The PDK used here is ASAP7 with modified .lib files: the timing, capacitance and power values were changed, while the .lef, .gds and wire RC files are unchanged. All results below are for the modified .lib, and differ from what the original PDK gives.

<file path="config.mk">
export PLATFORM = asap7
export DESIGN_NAME = bitmask_popcount_enumerator
export DESIGN_NICKNAME = d
export VERILOG_FILES = /design/src/rtl/bitmask_popcount_enumerator_pkg.sv /design/src/rtl/bitmask_popcount_enumerator_next.sv /design/src/rtl/bitmask_popcount_enumerator.sv
export SDC_FILE = /design/constraint.sdc
export NUM_CORES = 1
export LEC_CHECK = 0
export BUFFER_PORTS_ARGS = -buffer_cell BUFx2_ASAP7_75t_R
export CAP_MARGIN = 10
export CORE_ASPECT_RATIO = 0.7
export CORE_MARGIN = 1
export CORE_UTILIZATION = 35
export CORNER = WC
export DETAILED_ROUTE_END_ITERATION = 12
export RECOVER_POWER = 50
export SYNTH_ARGS = -nofsm -noshare
export SYNTH_HDL_FRONTEND = slang
export SYNTH_SLANG_ARGS = --single-unit
export WC_NLDM_LIB_FILES = /design/modified/asap7sc7p5t_AO_RVT_SS_nldm_211120.lib /design/modified/asap7sc7p5t_INVBUF_RVT_SS_nldm_220122.lib /design/modified/asap7sc7p5t_OA_RVT_SS_nldm_211120.lib /design/modified/asap7sc7p5t_SIMPLE_RVT_SS_nldm_211120.lib /design/modified/asap7sc7p5t_SEQ_RVT_SS_nldm_220123.lib
</file>
<file path="constraint.sdc">
# times in ps, capacitances in fF
create_clock -name clock -period 1570 [get_ports clock]
set_input_delay 314 -clock clock [delete_from_list [all_inputs] [get_ports clock]]
set_output_delay 314 -clock clock [all_outputs]
set_load 1 [all_outputs]
</file>
<file path="src/rtl/bitmask_popcount_enumerator_pkg.sv">
// Shared types and constants for the same-popcount mask enumerator.
// Constants are plain ints; each module casts them to its own word width.
package bitmask_pkg;

    typedef enum logic {
        IDLE = 1'b0,
        EMIT = 1'b1
    } state_e;

    localparam int ZERO = 0;
    localparam int ONE  = 1;
    localparam int TWO  = 2;

endpackage

</file>
<file path="src/rtl/bitmask_popcount_enumerator_next.sv">
// Combinational lexicographic successor of x with the same popcount.
// On overflow past the top of the word it wraps to the smallest such mask.
module bitmask_next_same_popcount
    import bitmask_pkg::*;
#(
    parameter int WORD_WIDTH = 8
) (
    input  logic [WORD_WIDTH-1:0] x,
    output logic [WORD_WIDTH-1:0] y
);

    localparam logic [WORD_WIDTH-1:0] ZERO_W = WORD_WIDTH'(ZERO);
    localparam logic [WORD_WIDTH-1:0] ONE_W  = WORD_WIDTH'(ONE);

    logic [WORD_WIDTH-1:0] lowest;
    logic [WORD_WIDTH:0]   sum;
    logic                  carry;
    logic [WORD_WIDTH-1:0] ripple;
    logic [WORD_WIDTH-1:0] changed;
    logic [WORD_WIDTH-1:0] fill;
    int                    n_changed;
    int                    shamt;

    always_comb begin
        lowest    = x & (~x + ONE_W);
        sum       = {1'b0, x} + {1'b0, lowest};
        carry     = sum[WORD_WIDTH];
        ripple    = sum[WORD_WIDTH-1:0];
        changed   = x ^ ripple;
        n_changed = ZERO;
        for (int i = 0; i < WORD_WIDTH; i++) begin
            n_changed = n_changed + int'(changed[i]);
        end
        // A carry out means we ran off the top: refill all pop(x) ones at the bottom.
        shamt = n_changed + (carry ? TWO : ZERO) - TWO;
        // shamt == WORD_WIDTH only for all-ones; the shift then yields 0 and -1 gives all ones.
        fill  = (ONE_W << shamt) - ONE_W;
        if (x == ZERO_W) begin
            y = ZERO_W;
        end else begin
            y = ripple | fill;
        end
    end

endmodule

</file>
<file path="src/rtl/bitmask_popcount_enumerator.sv">
// Walks every mask with the seed's popcount, starting at the seed, one per output handshake.
// The run ends on the mask whose successor is the seed; out_last flags it.
module bitmask_popcount_enumerator
    import bitmask_pkg::*;
#(
    parameter int WORD_WIDTH  = 8,
    parameter int COUNT_WIDTH = 16
) (
    input  logic                   clock,
    input  logic                   clear,
    input  logic                   seed_valid,
    output logic                   seed_ready,
    input  logic [WORD_WIDTH-1:0]  seed_word,
    input  logic                   abort,
    output logic                   out_valid,
    input  logic                   out_ready,
    output logic [WORD_WIDTH-1:0]  out_word,
    output logic                   out_last,
    output logic [COUNT_WIDTH-1:0] out_index,
    output logic                   busy
);

    state_e                 state_q, state_d;
    logic [WORD_WIDTH-1:0]  seed_q, seed_d;
    logic [WORD_WIDTH-1:0]  word_q, word_d;
    logic [COUNT_WIDTH-1:0] index_q, index_d;
    logic [WORD_WIDTH-1:0]  next_word;
    logic                   last;

    bitmask_next_same_popcount #(
        .WORD_WIDTH(WORD_WIDTH)
    ) u_next (
        .x(word_q),
        .y(next_word)
    );

    // Gated by state so the cleared registers (0 -> 0) do not flag last in IDLE.
    assign last = (state_q == EMIT) && (next_word == seed_q);

    always_comb begin
        state_d = state_q;
        seed_d  = seed_q;
        word_d  = word_q;
        index_d = index_q;
        case (state_q)
            IDLE: begin
                if (seed_valid) begin
                    state_d = EMIT;
                    seed_d  = seed_word;
                    word_d  = seed_word;
                    index_d = '0;
                end
            end
            EMIT: begin
                if (abort) begin
                    state_d = IDLE;
                end else if (out_ready) begin
                    if (last) begin
                        state_d = IDLE;
                    end else begin
                        word_d  = next_word;
                        index_d = index_q + COUNT_WIDTH'(ONE);
                    end
                end
            end
            default: state_d = IDLE;
        endcase
    end

    always_ff @(posedge clock) begin
        if (!clear) begin
            state_q <= IDLE;
            seed_q  <= '0;
            word_q  <= '0;
            index_q <= '0;
        end else begin
            state_q <= state_d;
            seed_q  <= seed_d;
            word_q  <= word_d;
            index_q <= index_d;
        end
    end

    assign seed_ready = (state_q == IDLE);
    assign out_valid  = (state_q == EMIT);
    assign busy       = (state_q != IDLE);
    assign out_word   = word_q;
    assign out_last   = last;
    assign out_index  = index_q;

endmodule
</file>
<file path="asap7_excerpts/config.mk">
# From asap7/config.mk (excerpt)
# A value set with ?= is a default, which the design's own settings replace.
export DONT_USE_CELLS          = *x1p*_ASAP7* *xp*_ASAP7*
export DONT_USE_CELLS          += SDF* ICG*
export IO_PLACER_H             ?= M4
export IO_PLACER_V             ?= M5
export MIN_ROUTING_LAYER       ?= M2
export MIN_CLK_ROUTING_LAYER   ?= M4
export MAX_ROUTING_LAYER       ?= M7
</file>
<file path="asap7_excerpts/tech.lef">
# From asap7/lef/asap7_tech_1x_201209.lef (excerpt)
LAYER M2
  TYPE ROUTING ;
  DIRECTION HORIZONTAL ;
  WIDTH 0.018 ;
  PITCH 0.045 0.036 ;
END M2
LAYER M3
  TYPE ROUTING ;
  DIRECTION VERTICAL ;
  PITCH 0.036 ;
  WIDTH 0.018 ;
END M3
LAYER M4
  TYPE ROUTING ;
  DIRECTION HORIZONTAL ;
  PITCH 0.048 ;
  WIDTH 0.024 ;
END M4
LAYER M5
  TYPE ROUTING ;
  DIRECTION VERTICAL ;
  PITCH 0.048 ;
  WIDTH 0.024 ;
END M5
LAYER M6
  TYPE ROUTING ;
  DIRECTION HORIZONTAL ;
  PITCH 0.064 ;
  WIDTH 0.032 ;
END M6
LAYER M7
  TYPE ROUTING ;
  DIRECTION VERTICAL ;
  PITCH 0.064 ;
  WIDTH 0.032 ;
  TYPE ROUTING ;
  DIRECTION VERTICAL ;
END M7
# From asap7/lef/asap7sc7p5t_28_R_1x_220121a.lef (excerpt)
SITE asap7sc7p5t
  CLASS CORE ;
  SIZE 0.054 BY 0.270 ;
END asap7sc7p5t
</file>
<file path="asap7_excerpts/setRC.tcl">
# From asap7/setRC.tcl (excerpt)
# Resistance in kohm and capacitance in fF, per um of wire. Final timing uses extracted values instead.
set_layer_rc -layer M2 -resistance 4.62311E-02 -capacitance 1.84542E-01
set_layer_rc -layer M3 -resistance 3.63251E-02 -capacitance 1.53955E-01
set_layer_rc -layer M4 -resistance 2.03083E-02 -capacitance 1.89434E-01
set_layer_rc -layer M5 -resistance 1.93005E-02 -capacitance 1.71593E-01
set_layer_rc -layer M6 -resistance 1.18619E-02 -capacitance 1.76146E-01
set_layer_rc -layer M7 -resistance 1.25311E-02 -capacitance 1.47030E-01
set_wire_rc -signal -resistance 3.23151E-02 -capacitance 1.73323E-01
set_wire_rc -clock -resistance 5.13971E-02 -capacitance 1.44549E-01
</file>
<file path="asap7_excerpts/modified/cells.lib">
/* modified .lib (not the original values) */
/* Excerpt of the modified library that the flow read. It holds, for a selection of cell families,
   the type with the most instances after synthesis. It also covers part of the worst setup path
   after synthesis. Some of that path's arcs have their delay table, with only the index points near
   the path's slews and loads. Where several tables fit an arc's edges, the slowest sets its delay;
   tables that set no delay on this path are left out. Further tables are examples, with their first
   few index points only. Units and nominal conditions, the same in each file, are given once.
   Everything else is left out. */
/* /design/modified/asap7sc7p5t_AO_RVT_SS_nldm_211120.lib (modified) */
library (asap7sc7p5t_AO_RVT_SS_nldm_211120) {
  delay_model : table_lookup;
  capacitive_load_unit (1,ff);
  leakage_power_unit : "1pW";
  time_unit : "1ps";
  voltage_unit : "1V";
  input_threshold_pct_fall : 50;
  input_threshold_pct_rise : 50;
  nom_voltage : 0.63;
  output_threshold_pct_fall : 50;
  output_threshold_pct_rise : 50;
  slew_lower_threshold_pct_fall : 10;
  slew_lower_threshold_pct_rise : 10;
  slew_upper_threshold_pct_fall : 90;
  slew_upper_threshold_pct_rise : 90;
  lu_table_template (delay_template_7x7_x1) {
    variable_1 : input_net_transition;
    variable_2 : total_output_net_capacitance;
  }
  cell (AO21x1_ASAP7_75t_R) {
    area : 0.08748;
    leakage_power () {
      value : 3127.32;
    }
    pin (Y) {
      direction : output;
      function : "(A1 * A2) + (B)";
      max_capacitance : 46.08;
    }
    pin (A1) {
      direction : input;
      capacitance : 0.41675;
    }
    pin (A2) {
      direction : input;
      capacitance : 0.427884;
    }
    pin (B) {
      direction : input;
      capacitance : 0.428604;
    }
  }
  cell (AOI22x1_ASAP7_75t_R) {
    area : 0.1458;
    pin (Y) {
      direction : output;
      function : "(!A1 * !B1) + (!A1 * !B2) + (!A2 * !B1) + (!A2 * !B2)";
      max_capacitance : 46.08;
      timing () {
        related_pin : "B1";
        timing_sense : negative_unate;
        timing_type : combinational;
        when : "(!A1 * !A2 * B2)";
        cell_fall (delay_template_7x7_x1) {
          index_1 ("5, 10, 20, 40");
          index_2 ("1.44, 2.88");
          values ( \
            "18.4626, 25.8074", \
            "20.0348, 27.4216", \
            "23.121, 30.4901", \
            "28.7248, 36.7088" \
          );
        }
      }
    }
    pin (A1) {
      direction : input;
      capacitance : 0.800001;
    }
    pin (A2) {
      direction : input;
      capacitance : 0.908893;
    }
    pin (B1) {
      direction : input;
      capacitance : 0.729914;
    }
    pin (B2) {
      direction : input;
      capacitance : 0.841064;
    }
  }
}
/* /design/modified/asap7sc7p5t_INVBUF_RVT_SS_nldm_220122.lib (modified) */
library (asap7sc7p5t_INVBUF_RVT_SS_nldm_211120) {
  lu_table_template (delay_template_7x7_x1) {
    variable_1 : input_net_transition;
    variable_2 : total_output_net_capacitance;
  }
  power_lut_template (power_template_7x7_x1) {
    variable_1 : input_transition_time;
    variable_2 : total_output_net_capacitance;
  }
  cell (BUFx2_ASAP7_75t_R) {
    area : 0.0729;
    leakage_power () {
      value : 4224.42;
    }
    pin (Y) {
      direction : output;
      function : "A";
      max_capacitance : 92.16;
      timing () {
        related_pin : "A";
        timing_sense : positive_unate;
        timing_type : combinational;
        cell_rise (delay_template_7x7_x1) {
          index_1 ("10, 20, 40");
          index_2 ("1.44, 2.88, 5.76, 11.52");
          values ( \
            "30.2498, 36.3694, 47.3648, 68.9431", \
            "34.3815, 40.446, 51.5659, 73.0595", \
            "42.2073, 48.2953, 59.4256, 80.8227" \
          );
        }
      }
      internal_power () {
        related_pin : "A";
        rise_power (power_template_7x7_x1) {
          index_1 ("5, 10, 20");
          index_2 ("1.44, 2.88");
          values ( \
            "0.171168, 0.178964", \
            "0.168801, 0.176336", \
            "0.163595, 0.16998" \
          );
        }
      }
    }
    pin (A) {
      direction : input;
      capacitance : 0.42546;
    }
  }
  cell (INVx1_ASAP7_75t_R) {
    area : 0.04374;
    leakage_power () {
      value : 1527.46;
    }
    pin (Y) {
      direction : output;
      function : "!A";
      max_capacitance : 46.08;
      timing () {
        related_pin : "A";
        timing_sense : negative_unate;
        timing_type : combinational;
        cell_rise (delay_template_7x7_x1) {
          index_1 ("40, 80, 160");
          index_2 ("2.88, 5.76");
          values ( \
            "43.5488, 65.3092", \
            "58.9103, 83.2354", \
            "79.4312, 113.541" \
          );
        }
      }
    }
    pin (A) {
      direction : input;
      capacitance : 0.561403;
    }
  }
}
/* /design/modified/asap7sc7p5t_OA_RVT_SS_nldm_211120.lib (modified) */
library (asap7sc7p5t_OA_RVT_SS_nldm_211120) {
  lu_table_template (delay_template_7x7_x1) {
    variable_1 : input_net_transition;
    variable_2 : total_output_net_capacitance;
  }
  power_lut_template (power_template_7x7_x1) {
    variable_1 : input_transition_time;
    variable_2 : total_output_net_capacitance;
  }
  cell (OA211x2_ASAP7_75t_R) {
    area : 0.11664;
    leakage_power () {
      value : 3501.76;
    }
    pin (Y) {
      direction : output;
      function : "(A1 * B * C) + (A2 * B * C)";
      max_capacitance : 92.16;
      timing () {
        related_pin : "B";
        timing_sense : positive_unate;
        timing_type : combinational;
        when : "(A1 * !A2 * C)";
        cell_rise (delay_template_7x7_x1) {
          index_1 ("80, 160");
          index_2 ("1.44, 2.88");
          values ( \
            "46.1206, 51.4535", \
            "56.3039, 61.8438" \
          );
        }
      }
      internal_power () {
        related_pin : "C";
        when : "(!A1 * A2 * B)";
        rise_power (power_template_7x7_x1) {
          index_1 ("5, 10, 20");
          index_2 ("1.44, 2.88");
          values ( \
            "0.236495, 0.242692", \
            "0.235383, 0.241598", \
            "0.233424, 0.240134" \
          );
        }
      }
    }
    pin (A1) {
      direction : input;
      capacitance : 0.49777;
    }
    pin (A2) {
      direction : input;
      capacitance : 0.529543;
    }
    pin (B) {
      direction : input;
      capacitance : 0.401436;
    }
    pin (C) {
      direction : input;
      capacitance : 0.412672;
    }
  }
}
/* /design/modified/asap7sc7p5t_SIMPLE_RVT_SS_nldm_211120.lib (modified) */
library (asap7sc7p5t_SIMPLE_RVT_SS_nldm_211120) {
  lu_table_template (delay_template_7x7_x1) {
    variable_1 : input_net_transition;
    variable_2 : total_output_net_capacitance;
  }
  cell (AND3x1_ASAP7_75t_R) {
    area : 0.08748;
    leakage_power () {
      value : 1929.98;
    }
    pin (Y) {
      direction : output;
      function : "(A * B * C)";
      max_capacitance : 46.08;
    }
    pin (A) {
      direction : input;
      capacitance : 0.438934;
    }
    pin (B) {
      direction : input;
      capacitance : 0.408906;
    }
    pin (C) {
      direction : input;
      capacitance : 0.408274;
    }
  }
  cell (AND4x1_ASAP7_75t_R) {
    area : 0.10206;
    pin (Y) {
      direction : output;
      function : "(A * B * C * D)";
      max_capacitance : 46.08;
      timing () {
        related_pin : "B";
        timing_sense : positive_unate;
        timing_type : combinational;
        cell_rise (delay_template_7x7_x1) {
          index_1 ("40, 80");
          index_2 ("1.44, 2.88, 5.76");
          values ( \
            "37.3839, 44.7225, 57.836", \
            "43.0503, 50.5733, 63.7836" \
          );
        }
      }
    }
    pin (A) {
      direction : input;
      capacitance : 0.442449;
    }
    pin (B) {
      direction : input;
      capacitance : 0.408753;
    }
    pin (C) {
      direction : input;
      capacitance : 0.405847;
    }
    pin (D) {
      direction : input;
      capacitance : 0.421185;
    }
  }
  cell (FAx1_ASAP7_75t_R) {
    area : 0.20412;
    leakage_power () {
      value : 6639.1;
    }
    pin (CON) {
      direction : output;
      function : "(!A * !B) + (!A * !CI) + (!B * !CI)";
      max_capacitance : 46.08;
    }
    pin (SN) {
      direction : output;
      function : "(A * B * !CI) + (A * !B * CI) + (!A * B * CI) + (!A * !B * !CI)";
      max_capacitance : 46.08;
      timing () {
        related_pin : "CI";
        timing_sense : non_unate;
        timing_type : combinational;
        cell_fall (delay_template_7x7_x1) {
          index_1 ("10, 20, 40");
          index_2 ("1.44, 2.88");
          values ( \
            "70.9148, 109.89", \
            "73.398, 112.323", \
            "78.2401, 117.439" \
          );
        }
      }
    }
    pin (A) {
      direction : input;
      capacitance : 1.83275;
    }
    pin (B) {
      direction : input;
      capacitance : 2.00535;
    }
    pin (CI) {
      direction : input;
      capacitance : 1.52175;
    }
  }
  cell (NAND2x1_ASAP7_75t_R) {
    area : 0.08748;
    leakage_power () {
      value : 2213.18;
    }
    pin (Y) {
      direction : output;
      function : "(!A) + (!B)";
      max_capacitance : 46.08;
      timing () {
        related_pin : "A";
        timing_sense : negative_unate;
        timing_type : combinational;
        cell_rise (delay_template_7x7_x1) {
          index_1 ("5, 10, 20");
          index_2 ("0.72, 1.44, 2.88");
          values ( \
            "12.8318, 16.9005, 24.8667", \
            "14.2412, 18.345, 26.3441", \
            "17.2739, 21.3527, 29.3521" \
          );
        }
      }
    }
    pin (A) {
      direction : input;
      capacitance : 0.850907;
    }
    pin (B) {
      direction : input;
      capacitance : 0.850488;
    }
  }
  cell (NOR2x1_ASAP7_75t_R) {
    area : 0.08748;
    leakage_power () {
      value : 1880.02;
    }
    pin (Y) {
      direction : output;
      function : "(!A * !B)";
      max_capacitance : 46.08;
    }
    pin (A) {
      direction : input;
      capacitance : 0.761566;
    }
    pin (B) {
      direction : input;
      capacitance : 0.77408;
    }
  }
  cell (NOR3x1_ASAP7_75t_R) {
    area : 0.16038;
    pin (Y) {
      direction : output;
      function : "(!A * !B * !C)";
      max_capacitance : 46.08;
      timing () {
        related_pin : "C";
        timing_sense : negative_unate;
        timing_type : combinational;
        cell_rise (delay_template_7x7_x1) {
          index_1 ("40, 80, 160");
          index_2 ("0.72, 1.44, 2.88");
          values ( \
            "32.1004, 38.5919, 50.5788", \
            "37.1791, 44.7519, 58.4227", \
            "41.4716, 51.015, 67.47" \
          );
        }
      }
    }
    pin (A) {
      direction : input;
      capacitance : 1.00169;
    }
    pin (B) {
      direction : input;
      capacitance : 0.970988;
    }
    pin (C) {
      direction : input;
      capacitance : 0.93444;
    }
  }
  cell (OR3x1_ASAP7_75t_R) {
    area : 0.08748;
    leakage_power () {
      value : 1958.84;
    }
    pin (Y) {
      direction : output;
      function : "(A) + (B) + (C)";
      max_capacitance : 46.08;
    }
    pin (A) {
      direction : input;
      capacitance : 0.516228;
    }
    pin (B) {
      direction : input;
      capacitance : 0.480249;
    }
    pin (C) {
      direction : input;
      capacitance : 0.480739;
    }
  }
  cell (OR5x1_ASAP7_75t_R) {
    area : 0.11664;
    pin (Y) {
      direction : output;
      function : "(A) + (B) + (C) + (D) + (E)";
      max_capacitance : 46.08;
      timing () {
        related_pin : "C";
        timing_sense : positive_unate;
        timing_type : combinational;
        cell_fall (delay_template_7x7_x1) {
          index_1 ("10, 20");
          index_2 ("2.88, 5.76");
          values ( \
            "70.9823, 85.7769", \
            "72.46, 87.3193" \
          );
        }
      }
    }
    pin (A) {
      direction : input;
      capacitance : 0.454075;
    }
    pin (B) {
      direction : input;
      capacitance : 0.408655;
    }
    pin (C) {
      direction : input;
      capacitance : 0.407202;
    }
    pin (D) {
      direction : input;
      capacitance : 0.408406;
    }
    pin (E) {
      direction : input;
      capacitance : 0.44337;
    }
  }
  cell (XNOR2x2_ASAP7_75t_R) {
    area : 0.16038;
    leakage_power () {
      value : 6231.92;
    }
    pin (Y) {
      direction : output;
      function : "(A * B) + (!A * !B)";
      max_capacitance : 92.16;
      timing () {
        related_pin : "A";
        timing_sense : positive_unate;
        timing_type : combinational;
        when : "B";
        cell_rise (delay_template_7x7_x1) {
          index_1 ("5, 10");
          index_2 ("1.44, 2.88");
          values ( \
            "29.9701, 35.5011", \
            "31.2139, 36.7468" \
          );
        }
      }
    }
    pin (A) {
      direction : input;
      capacitance : 0.694687;
    }
    pin (B) {
      direction : input;
      capacitance : 0.661269;
    }
  }
}
/* /design/modified/asap7sc7p5t_SEQ_RVT_SS_nldm_220123.lib (modified) */
library (asap7sc7p5t_SEQ_RVT_SS_nldm_220123) {
  lu_table_template (delay_template_7x7) {
    variable_1 : input_net_transition;
    variable_2 : total_output_net_capacitance;
  }
  power_lut_template (passive_power_template_7x1) {
    variable_1 : input_transition_time;
  }
  cell (DFFHQNx1_ASAP7_75t_R) {
    area : 0.2916;
    leakage_power () {
      value : 4501.98;
    }
    pin (QN) {
      direction : output;
      function : "IQN";
      max_capacitance : 46.08;
      timing () {
        related_pin : "CLK";
        timing_sense : non_unate;
        timing_type : rising_edge;
        cell_rise (delay_template_7x7) {
          index_1 ("5, 10");
          index_2 ("1.44, 2.88, 5.76");
          values ( \
            "88.7803, 103.294, 127.783", \
            "90.8703, 105.391, 129.876" \
          );
        }
      }
    }
    pin (CLK) {
      direction : input;
      capacitance : 0.37071;
      internal_power () {
        when : "(!D * !QN)";
        fall_power (passive_power_template_7x1) {
          index_1 ("5, 10, 20");
          values ( \
            "0.8665, 0.862462, 0.854596" \
          );
        }
      }
    }
    pin (D) {
      direction : input;
      capacitance : 0.435523;
    }
    ff (IQN,IQNN) {
      clocked_on : "CLK";
      next_state : "!D";
    }
  }
}
</file>
The following results are with the modified .lib, not the original.
After elaboration in Yosys (flattened, before gate mapping) --
Cells that the tools add are included.
Operators by class: add/subtract/negate cells 13, eq/ne operators 5, shift-type cells 1, muxes and demuxes 17, bitwise operators 5, reduce and logical (&&, ||, !) cells 4
Operators by type and width (number):
- adder 32 x 2 -> 32 bit | 6
- two-way mux 16 bit | 4
- two-way mux 8 bit | 5
- adder 32 bit | 1
- one-hot mux 16 bit (2 select lines) | 1
- left shift 1 x 32 -> 8 bit, first input constant | 1
- subtractor 32 x 3 -> 32 bit, second input constant | 1
- adder 16 x 1 -> 16 bit, second input constant | 1
- one-hot mux 8 bit (2 select lines) | 1
- adder 8 x 8 -> 9 bit | 1
- adder 8 x 1 -> 8 bit, second input constant | 1
- AND 8 bit | 1
- == test 8 bit | 1
- logical NOT 8 bit | 1
- != test 2 bit, second input constant | 4
- NOT 8 bit | 1
- OR 8 bit | 1
- subtractor 8 x 1 -> 8 bit, second input constant | 1
- bitwise XOR 8 bit | 1
- two-way mux 1 bit | 4
- AND reduction 4 bit | 1
- adder 1 x 1 -> 2 bit | 1
- two-way mux 2 bit | 1
- one-hot mux 1 bit (2 select lines) | 1
- other kinds (3) | 3
Storage, ports and cells: register bits 33, input bits 13, output and inout port bits 28, word-level logic and storage cells 49

Longest topological paths before layout --
depth in word-level cells 24, depth in mapped cells 22, depth with buffers taken out 18

Hierarchy --
Synthesis repeated with hierarchy kept, for this count alone.
Second synthesis, totals: cell total of the unflattened synthesis 351, area total of the unflattened synthesis 41.611 um2
By module, submodules not included:
- bitmask_popcount_enumerator | instances 1, cells an instance 250, area each 31.187 um2, sequential area each 9.623 um2
- bitmask_next_same_popcount | instances 1, cells an instance 101, area each 10.425 um2, sequential area each 0.000 um2

Worst setup path after synthesis --
Ideal clock, no wire load.
kind flip-flop to output port, start point register word_q[1], in the netlist out_word[1], end point output out_last, arrival 962.3 ps, required time 1256.0 ps, path slack 293.7 ps, stages on the path, launching flop included 19, path buffers 3, path through DFFHQNx1 -> BUFx3 -> AND4x1 -> BUFx2 -> AND3x1 -> AO221x1 -> BUFx2 -> FAx1 -> FAx1 -> FAx1 -> INVx1 -> OA211x2 -> AO22x1 -> AND3x1 -> AOI22x1 -> AO21x1 -> AO221x1 -> OR5x1 -> NOR3x1
Between the ends: word-level cells in the longest chain between the ends 20, elaborated cells on any way between the ends 22, classes of those cells 12 x add/sub; 1 x eq/ne; 1 x shift; 2 x mux; 4 x bitwise; 2 x reduce/logical
RTL lines:
- start: declaration | line bitmask_popcount_enumerator.sv:25 | logic [WORD_WIDTH-1:0] word_q, word_d;
- start signal: assignment | line bitmask_popcount_enumerator.sv:79 | word_q <= word_d;
- NOT 8 bit | line bitmask_popcount_enumerator_next.sv:25 | lowest = x & (~x + ONE_W);
- adder 8 x 1 -> 8 bit | line bitmask_popcount_enumerator_next.sv:25
- AND 8 bit | line bitmask_popcount_enumerator_next.sv:25
- adder 8 x 8 -> 9 bit | line bitmask_popcount_enumerator_next.sv:26 | sum = {1'b0, x} + {1'b0, lowest};
- bitwise XOR 8 bit | line bitmask_popcount_enumerator_next.sv:29 | changed = x ^ ripple;
- adder 1 x 1 -> 2 bit | line bitmask_popcount_enumerator_next.sv:32 | n_changed = n_changed + int'(changed[i]);
- adder 32 x 2 -> 32 bit (6 in series) | line bitmask_popcount_enumerator_next.sv:32
- adder 32 bit | line bitmask_popcount_enumerator_next.sv:35 | shamt = n_changed + (carry ? TWO : ZERO) - TWO;
- subtractor 32 x 3 -> 32 bit | line bitmask_popcount_enumerator_next.sv:35
- left shift 1 x 32 -> 8 bit | line bitmask_popcount_enumerator_next.sv:37 | fill = (ONE_W << shamt) - ONE_W;
- subtractor 8 x 1 -> 8 bit | line bitmask_popcount_enumerator_next.sv:37
- OR 8 bit | line bitmask_popcount_enumerator_next.sv:41 | y = ripple | fill;
- two-way mux 8 bit (*) | line bitmask_popcount_enumerator_next.sv:38 | if (x == ZERO_W) begin
- == test 8 bit (*) | line bitmask_popcount_enumerator.sv:38 | assign last = (state_q == EMIT) && (next_word == seed_q);
- logical AND 1 bit (*) | line bitmask_popcount_enumerator.sv:38
- end: declaration | line bitmask_popcount_enumerator.sv:18 | output logic out_last,
Every way passes the cells marked *; elsewhere a longest branch is shown, timed or not.

Final worst setup path --
Same ends and word-level chain as after synthesis.

Cells and area after synthesis, for the excerpt's cell types --
Cells by type:
- INVx1 | number 36, area of all instances 1.575 um2
- DFFHQNx1 | number 33, area of all instances 9.623 um2
- BUFx2 | number 26, area of all instances 1.895 um2
- OA211x2 | number 25, area of all instances 2.916 um2
- OR3x1 | number 21, area of all instances 1.837 um2
- AND3x1 | number 20, area of all instances 1.750 um2
- AO21x1 | number 20, area of all instances 1.750 um2
- NOR2x1 | number 19, area of all instances 1.662 um2
- NAND2x1 | number 18, area of all instances 1.575 um2
- AND4x1 | number 15, area of all instances 1.531 um2
- XNOR2x2 | number 7, area of all instances 1.123 um2
- OR5x1 | number 4, area of all instances 0.467 um2
- FAx1 | number 3, area of all instances 0.612 um2
- NOR3x1 | number 3, area of all instances 0.481 um2
- AOI22x1 | number 2, area of all instances 0.292 um2
- types not in the excerpt (26) | number 138, area of all instances 16.563 um2
- all cells | number 390, area of all instances 45.650 um2

Cell delays on the worst setup path before layout --
Ideal clock, no wire load.
Launch: kind flip-flop to output port, launch clock arrival 0.0 ps
Arcs:
- DFFHQNx1 | arc CLK->QN, transitions rise->rise, input slew 0.0 ps, fanout 2, load 1.57 fF, cell delay 88.0 ps, arrival at the output 88.0 ps
- BUFx3 | arc A->Y, transitions rise->rise, input slew 47.4 ps, fanout 10, load 6.74 fF, cell delay 55.5 ps, arrival at the output 143.5 ps
- AND4x1 | arc B->Y, transitions rise->rise, input slew 44.3 ps, fanout 5, load 2.75 fF, cell delay 44.7 ps, arrival at the output 188.2 ps
- BUFx2 | arc A->Y, transitions rise->rise, input slew 34.1 ps, fanout 10, load 5.88 fF, cell delay 57.6 ps, arrival at the output 245.8 ps
- AND3x1 | arc C->Y, transitions rise->rise, input slew 54.4 ps, fanout 1, load 0.36 fF, cell delay 27.1 ps, arrival at the output 272.9 ps
- AO221x1 | arc C->Y, transitions rise->rise, input slew 10.8 ps, fanout 1, load 0.43 fF, cell delay 29.3 ps, arrival at the output 302.2 ps
- BUFx2 | arc A->Y, transitions rise->rise, input slew 21.2 ps, fanout 1, load 1.52 fF, cell delay 35.2 ps, arrival at the output 337.4 ps
- FAx1 | arc CI->SN, transitions rise->fall, input slew 20.0 ps, fanout 1, load 1.83 fF, cell delay 83.9 ps, arrival at the output 421.3 ps
- FAx1 | arc A->CON, transitions fall->rise, input slew 62.2 ps, fanout 4, load 3.40 fF, cell delay 70.4 ps, arrival at the output 491.7 ps
- FAx1 | arc A->CON, transitions rise->fall, input slew 115.1 ps, fanout 8, load 3.65 fF, cell delay 67.0 ps, arrival at the output 558.7 ps
- INVx1 | arc A->Y, transitions fall->rise, input slew 87.5 ps, fanout 6, load 3.64 fF, cell delay 67.5 ps, arrival at the output 626.2 ps
- OA211x2 | arc B->Y, transitions rise->rise, input slew 84.5 ps, fanout 1, load 0.32 fF, cell delay 42.5 ps, arrival at the output 668.7 ps
- AO22x1 | arc B2->Y, transitions rise->rise, input slew 14.5 ps, fanout 3, load 1.23 fF, cell delay 42.6 ps, arrival at the output 711.3 ps
- AND3x1 | arc C->Y, transitions rise->rise, input slew 34.5 ps, fanout 1, load 0.73 fF, cell delay 27.0 ps, arrival at the output 738.3 ps
- AOI22x1 | arc B1->Y, transitions rise->fall, input slew 14.2 ps, fanout 3, load 1.84 fF, cell delay 23.4 ps, arrival at the output 761.7 ps
- AO21x1 | arc A2->Y, transitions fall->fall, input slew 41.2 ps, fanout 1, load 0.39 fF, cell delay 42.5 ps, arrival at the output 804.2 ps
- AO221x1 | arc B1->Y, transitions fall->fall, input slew 15.0 ps, fanout 1, load 0.41 fF, cell delay 47.8 ps, arrival at the output 852.0 ps
- OR5x1 | arc C->Y, transitions fall->fall, input slew 19.1 ps, fanout 6, load 3.41 fF, cell delay 75.1 ps, arrival at the output 927.0 ps
- NOR3x1 | arc C->Y, transitions fall->rise, input slew 44.2 ps, fanout 1, load 1.00 fF, cell delay 35.2 ps, arrival at the output 962.3 ps
End of the path: arrival 962.3 ps, required time 1256.0 ps, path slack 293.7 ps

The following results are with the modified .lib, not the original.
==> results.txt <==
Dividing the detail-routed via count by the number of cells gives around 7.7. The final-layout setup total negative slack came out at 0 ps. The number of slew-limit violations in the final report is 25. The highest ir drop seen on vdd came out at roughly 760 uV. The number of warnings printed during yosys synthesis is 1. The overall die width came out at 15.7 um. After synthesis, the share of flip-flops with an asynchronous set or reset is 0%. Setup slack closes at roughly 61 ps. The dominant synthesized flop cell is DFFHQNx1_ASAP7_75t_R. The H-tree level count came out at 2. Setup repair after global routing left no endpoint under its margin.

The full die area is 181 um^2. The starting density of the core came out at 35.5%. Once detail routing completed, the nets flagged for antenna violations numbered 0. The largest area contributor in the netlist is DFFHQNx1_ASAP7_75t_R. The total congestion overflow came out at 0.

The proportion of layout cells with a drive suffix above 1 is 38.4%. The smallest hold slack came out at around 120 ps. The maximum fanout count along the critical path came out at 11. The detailed-route DRC error count is 0. The number of synthesized register bits is 33. The checks that failed: slew limit.

The register area share after synthesis is 21.1%. The insertion delay to the later sink of the worst-skew pair came out at between 90 and 100 ps. The most common cell after layout, fill and taps aside is BUFx2_ASAP7_75t_R. The post-CTS setup buffer count came out at 0. The signal arrival time at the worst endpoint is between 1000 and 1500 ps. The headroom to the max-slew limit came out at -20.1%. The mean post-synth cell area came out at 0.117 um^2. Entering global routing, the biggest net connects 37 pins. The final critical path takes up 96.1% of the cycle.

The number of endpoints failing setup at the final stage came out at 0. Counting every sink on the clock net gives 33. The number of I/O port buffers came out at 40. The total area of multi-input combinational cells is ~30 um^2. Dividing the detail-routed wire length by the instance count gives 2.13 um. The total wire length came out at 1000 um. Compared with the post-synthesis result, the final layout area differs by 4.38%. The flow ran to the end, but the final reports show violations. In this run the biggest area consumer among cell types represents 21.1% of the synthesized area. Data on the critical path is required at its endpoint by between 1000 and 1500 ps.

The critical path is of the reg2out type. The number of DRC markers after the initial detailed-route iteration is 130. Counting the buffers created by CTS gives 5. Summing every instance area after synthesis gives 45.7 um^2. The count of endpoints failing hold in the final timing report came to 0.

The measured slew at the worst slew-check pin came out at 384 ps. The worst setup path is launched from a register. Summing all non-filler instances in the final layout gives an area of 47.6 um^2. The number of global-route vias before repair is approximately 3200. The number of iterations in the first detailed-routing pass came out at 4. The number of antenna diodes in the final layout is 0. The analysis attributes to cell leakage a power of between 0.9 and 1 uW.

The total cell area at the placement stage came out at 46.9 um^2. The highest-delay cell along the critical path is DFFHQNx2_ASAP7_75t_R. The floorplan die height is 11.6 um.

Detailed routing inserted a total of 3640 vias. Counting tap cells, the placed design contains a total of ~460 instances. Counting the fill cells in the layout gives 648. Routability-driven placement finished with a final weighted congestion of around 0.56. Clock-pin slew was measured on the worst setup and hold paths at 36 ps. The number of nets at the end of the flow is around 420. The library cells used most frequently in the layout, excluding fill and tap cells, are BUFx2_ASAP7_75t_R (40), INVx1_ASAP7_75t_R (39), DFFHQNx1_ASAP7_75t_R (32), OA211x2_ASAP7_75t_R (25), OR3x1_ASAP7_75t_R (21). Static timing analysis puts the maximum clock frequency at 0.663 GHz. Row generation in the floorplan step produced 35 rows. The setup slack at placement is around 150 ps.

The sequential cell area is approximately 9.6 um^2. The post-synthesis cell type count came out at 41. Global routing used 6.63% of the available tracks. The count of placed standard cells in the final layout, fillers left out came out at 471. The minimum period implied by the final worst setup slack is 1509 ps. The first-pass GRT wire length came out at ~1600 um. CTS placed an instance of BUFx4_ASAP7_75t_R at the clock tree root. The number of nets produced by synthesis is just over 400.

The clock skew came out at 5.13 ps. The power density over the cells came out at 2780 nW/um^2. Yosys attributes the largest share of cell area to DFFHQNx1_ASAP7_75t_R (21%), OA211x2_ASAP7_75t_R (6.4%), BUFx2_ASAP7_75t_R (4.2%). The largest buffer count on any clock path came out at 2. The top-level port count came out at around 40. The longest individual stage delay on the worst path came out at 157 ps. The cell count after synthesis is 390. The signal on the critical path passes through INVx2 > OA211x2 > AO21x1 > AO21x1 > FAx1 > FAx1 > FAx1 > INVx1 > OA211x2 > AO22x1 > AND3x1 > AOI22x1 > AO21x1 > AO221x1 > OR5x1 > NOR3x1 > BUFx2. TritonCTS built the clock tree. The number of violations of the max-capacitance limit came out at 0. The endpoint class of the critical path is an output port. The detailed-placement wirelength estimate came out at around 760 um. In this run the worst hold path is classified as reg2reg. The placeable core area is 129 um^2.
registers in the layout, summed over array words and instances (netlist names):
register	flops
out_index	16
busy	1
out_word	8
seed_q	8
layout make-up:
class	instances	share of cell area, %
multi-input combinational	274	62.8
clock buffer	7	1.56
sequential	33	20.2
tap	70	4.28
clock inverter	1	0.122
timing repair buffer	43	6.67
inverter	43	4.38
cell usage after synthesis (2+ instances only):
cell and instances:
INVx1_ASAP7_75t_R 36, DFFHQNx1_ASAP7_75t_R 33, BUFx2_ASAP7_75t_R 26, OA211x2_ASAP7_75t_R 25
OR3x1_ASAP7_75t_R 21, AND3x1_ASAP7_75t_R 20, AO21x1_ASAP7_75t_R 20, NOR2x1_ASAP7_75t_R 19
NAND2x1_ASAP7_75t_R 18, AND2x2_ASAP7_75t_R 17, AND4x1_ASAP7_75t_R 15, OA21x2_ASAP7_75t_R 15
OAI21x1_ASAP7_75t_R 14, OR2x2_ASAP7_75t_R 14, AO32x1_ASAP7_75t_R 9, AOI211x1_ASAP7_75t_R 7
OA31x2_ASAP7_75t_R 7, XNOR2x2_ASAP7_75t_R 7, BUFx3_ASAP7_75t_R 6, OR4x1_ASAP7_75t_R 6
AND5x1_ASAP7_75t_R 4, AO221x1_ASAP7_75t_R 4, AO33x2_ASAP7_75t_R 4, AOI21x1_ASAP7_75t_R 4
BUFx12f_ASAP7_75t_R 4, INVx2_ASAP7_75t_R 4, OR5x1_ASAP7_75t_R 4, AO22x1_ASAP7_75t_R 3
FAx1_ASAP7_75t_R 3, MAJx2_ASAP7_75t_R 3, NOR3x1_ASAP7_75t_R 3, AO21x2_ASAP7_75t_R 2
AOI22x1_ASAP7_75t_R 2, BUFx4f_ASAP7_75t_R 2, BUFx6f_ASAP7_75t_R 2, INVx4_ASAP7_75t_R 2
path summary, 6_finish.rpt:
kind                                    start  depth (start not counted)             to  slack [ps]
worst max-delay path              out_word[1]                         17       out_last          61
worst max register to register    out_word[1]                         17    out_word[6]         376
worst min register to register  out_index[10]                          2  out_index[10]         119
worst min-delay path            out_index[10]                          2  out_index[10]         119
metrics by stage:
stage                     power, uW  util [%]
final                           133      37.1
after global routing            136      37.1
after CTS                       132      37.1
after detailed placement        119      36.5
after global placement          119      36.5
after floorplan                 115         -
routing by layer:
layer / GRT usage [%] / wire length, um
M2: 18.1 / 460
M3: 11.2 / 418
M4: 1.89 / 100
M5: 1.28 / 23
M6: 0 / 0
M7: 0 / 0
cells by family after synthesis:
logic type,synth area share [%]
and+or+nand+nor,29.2
AOI/OAI and AO/OA,31.3
buffers and inverters,13.4
DFF,21.1
xor gates and xnor gates,2.81
adders and majority gates,2.20
timing repair:
| action | 4_1_cts | 5_1_grt |
|---|---|---|
| setup endpoints to repair | 0 | 1 |
| resized for setup | 0 | 1 |
| hold buffers | 0 | 0 |
where the power goes:
part | switching (uW) | internal (uW)
Clock | 6.17 | 8.03
Sequential | 2.63 | 40.5
Combinational | 30.4 | 44.0
Total | 39.2 | 92.5
worst max-delay path, delay by kind of cell, from the launching register on:
family	cells	cell delay (ps)
adders and majority gates	3	258
DFF	1	157
AOI/OAI and AO/OA	8	353
buffers and inverters	3	191
and+or+nand+nor	3	141
Power figures use the tool's default switching activity.
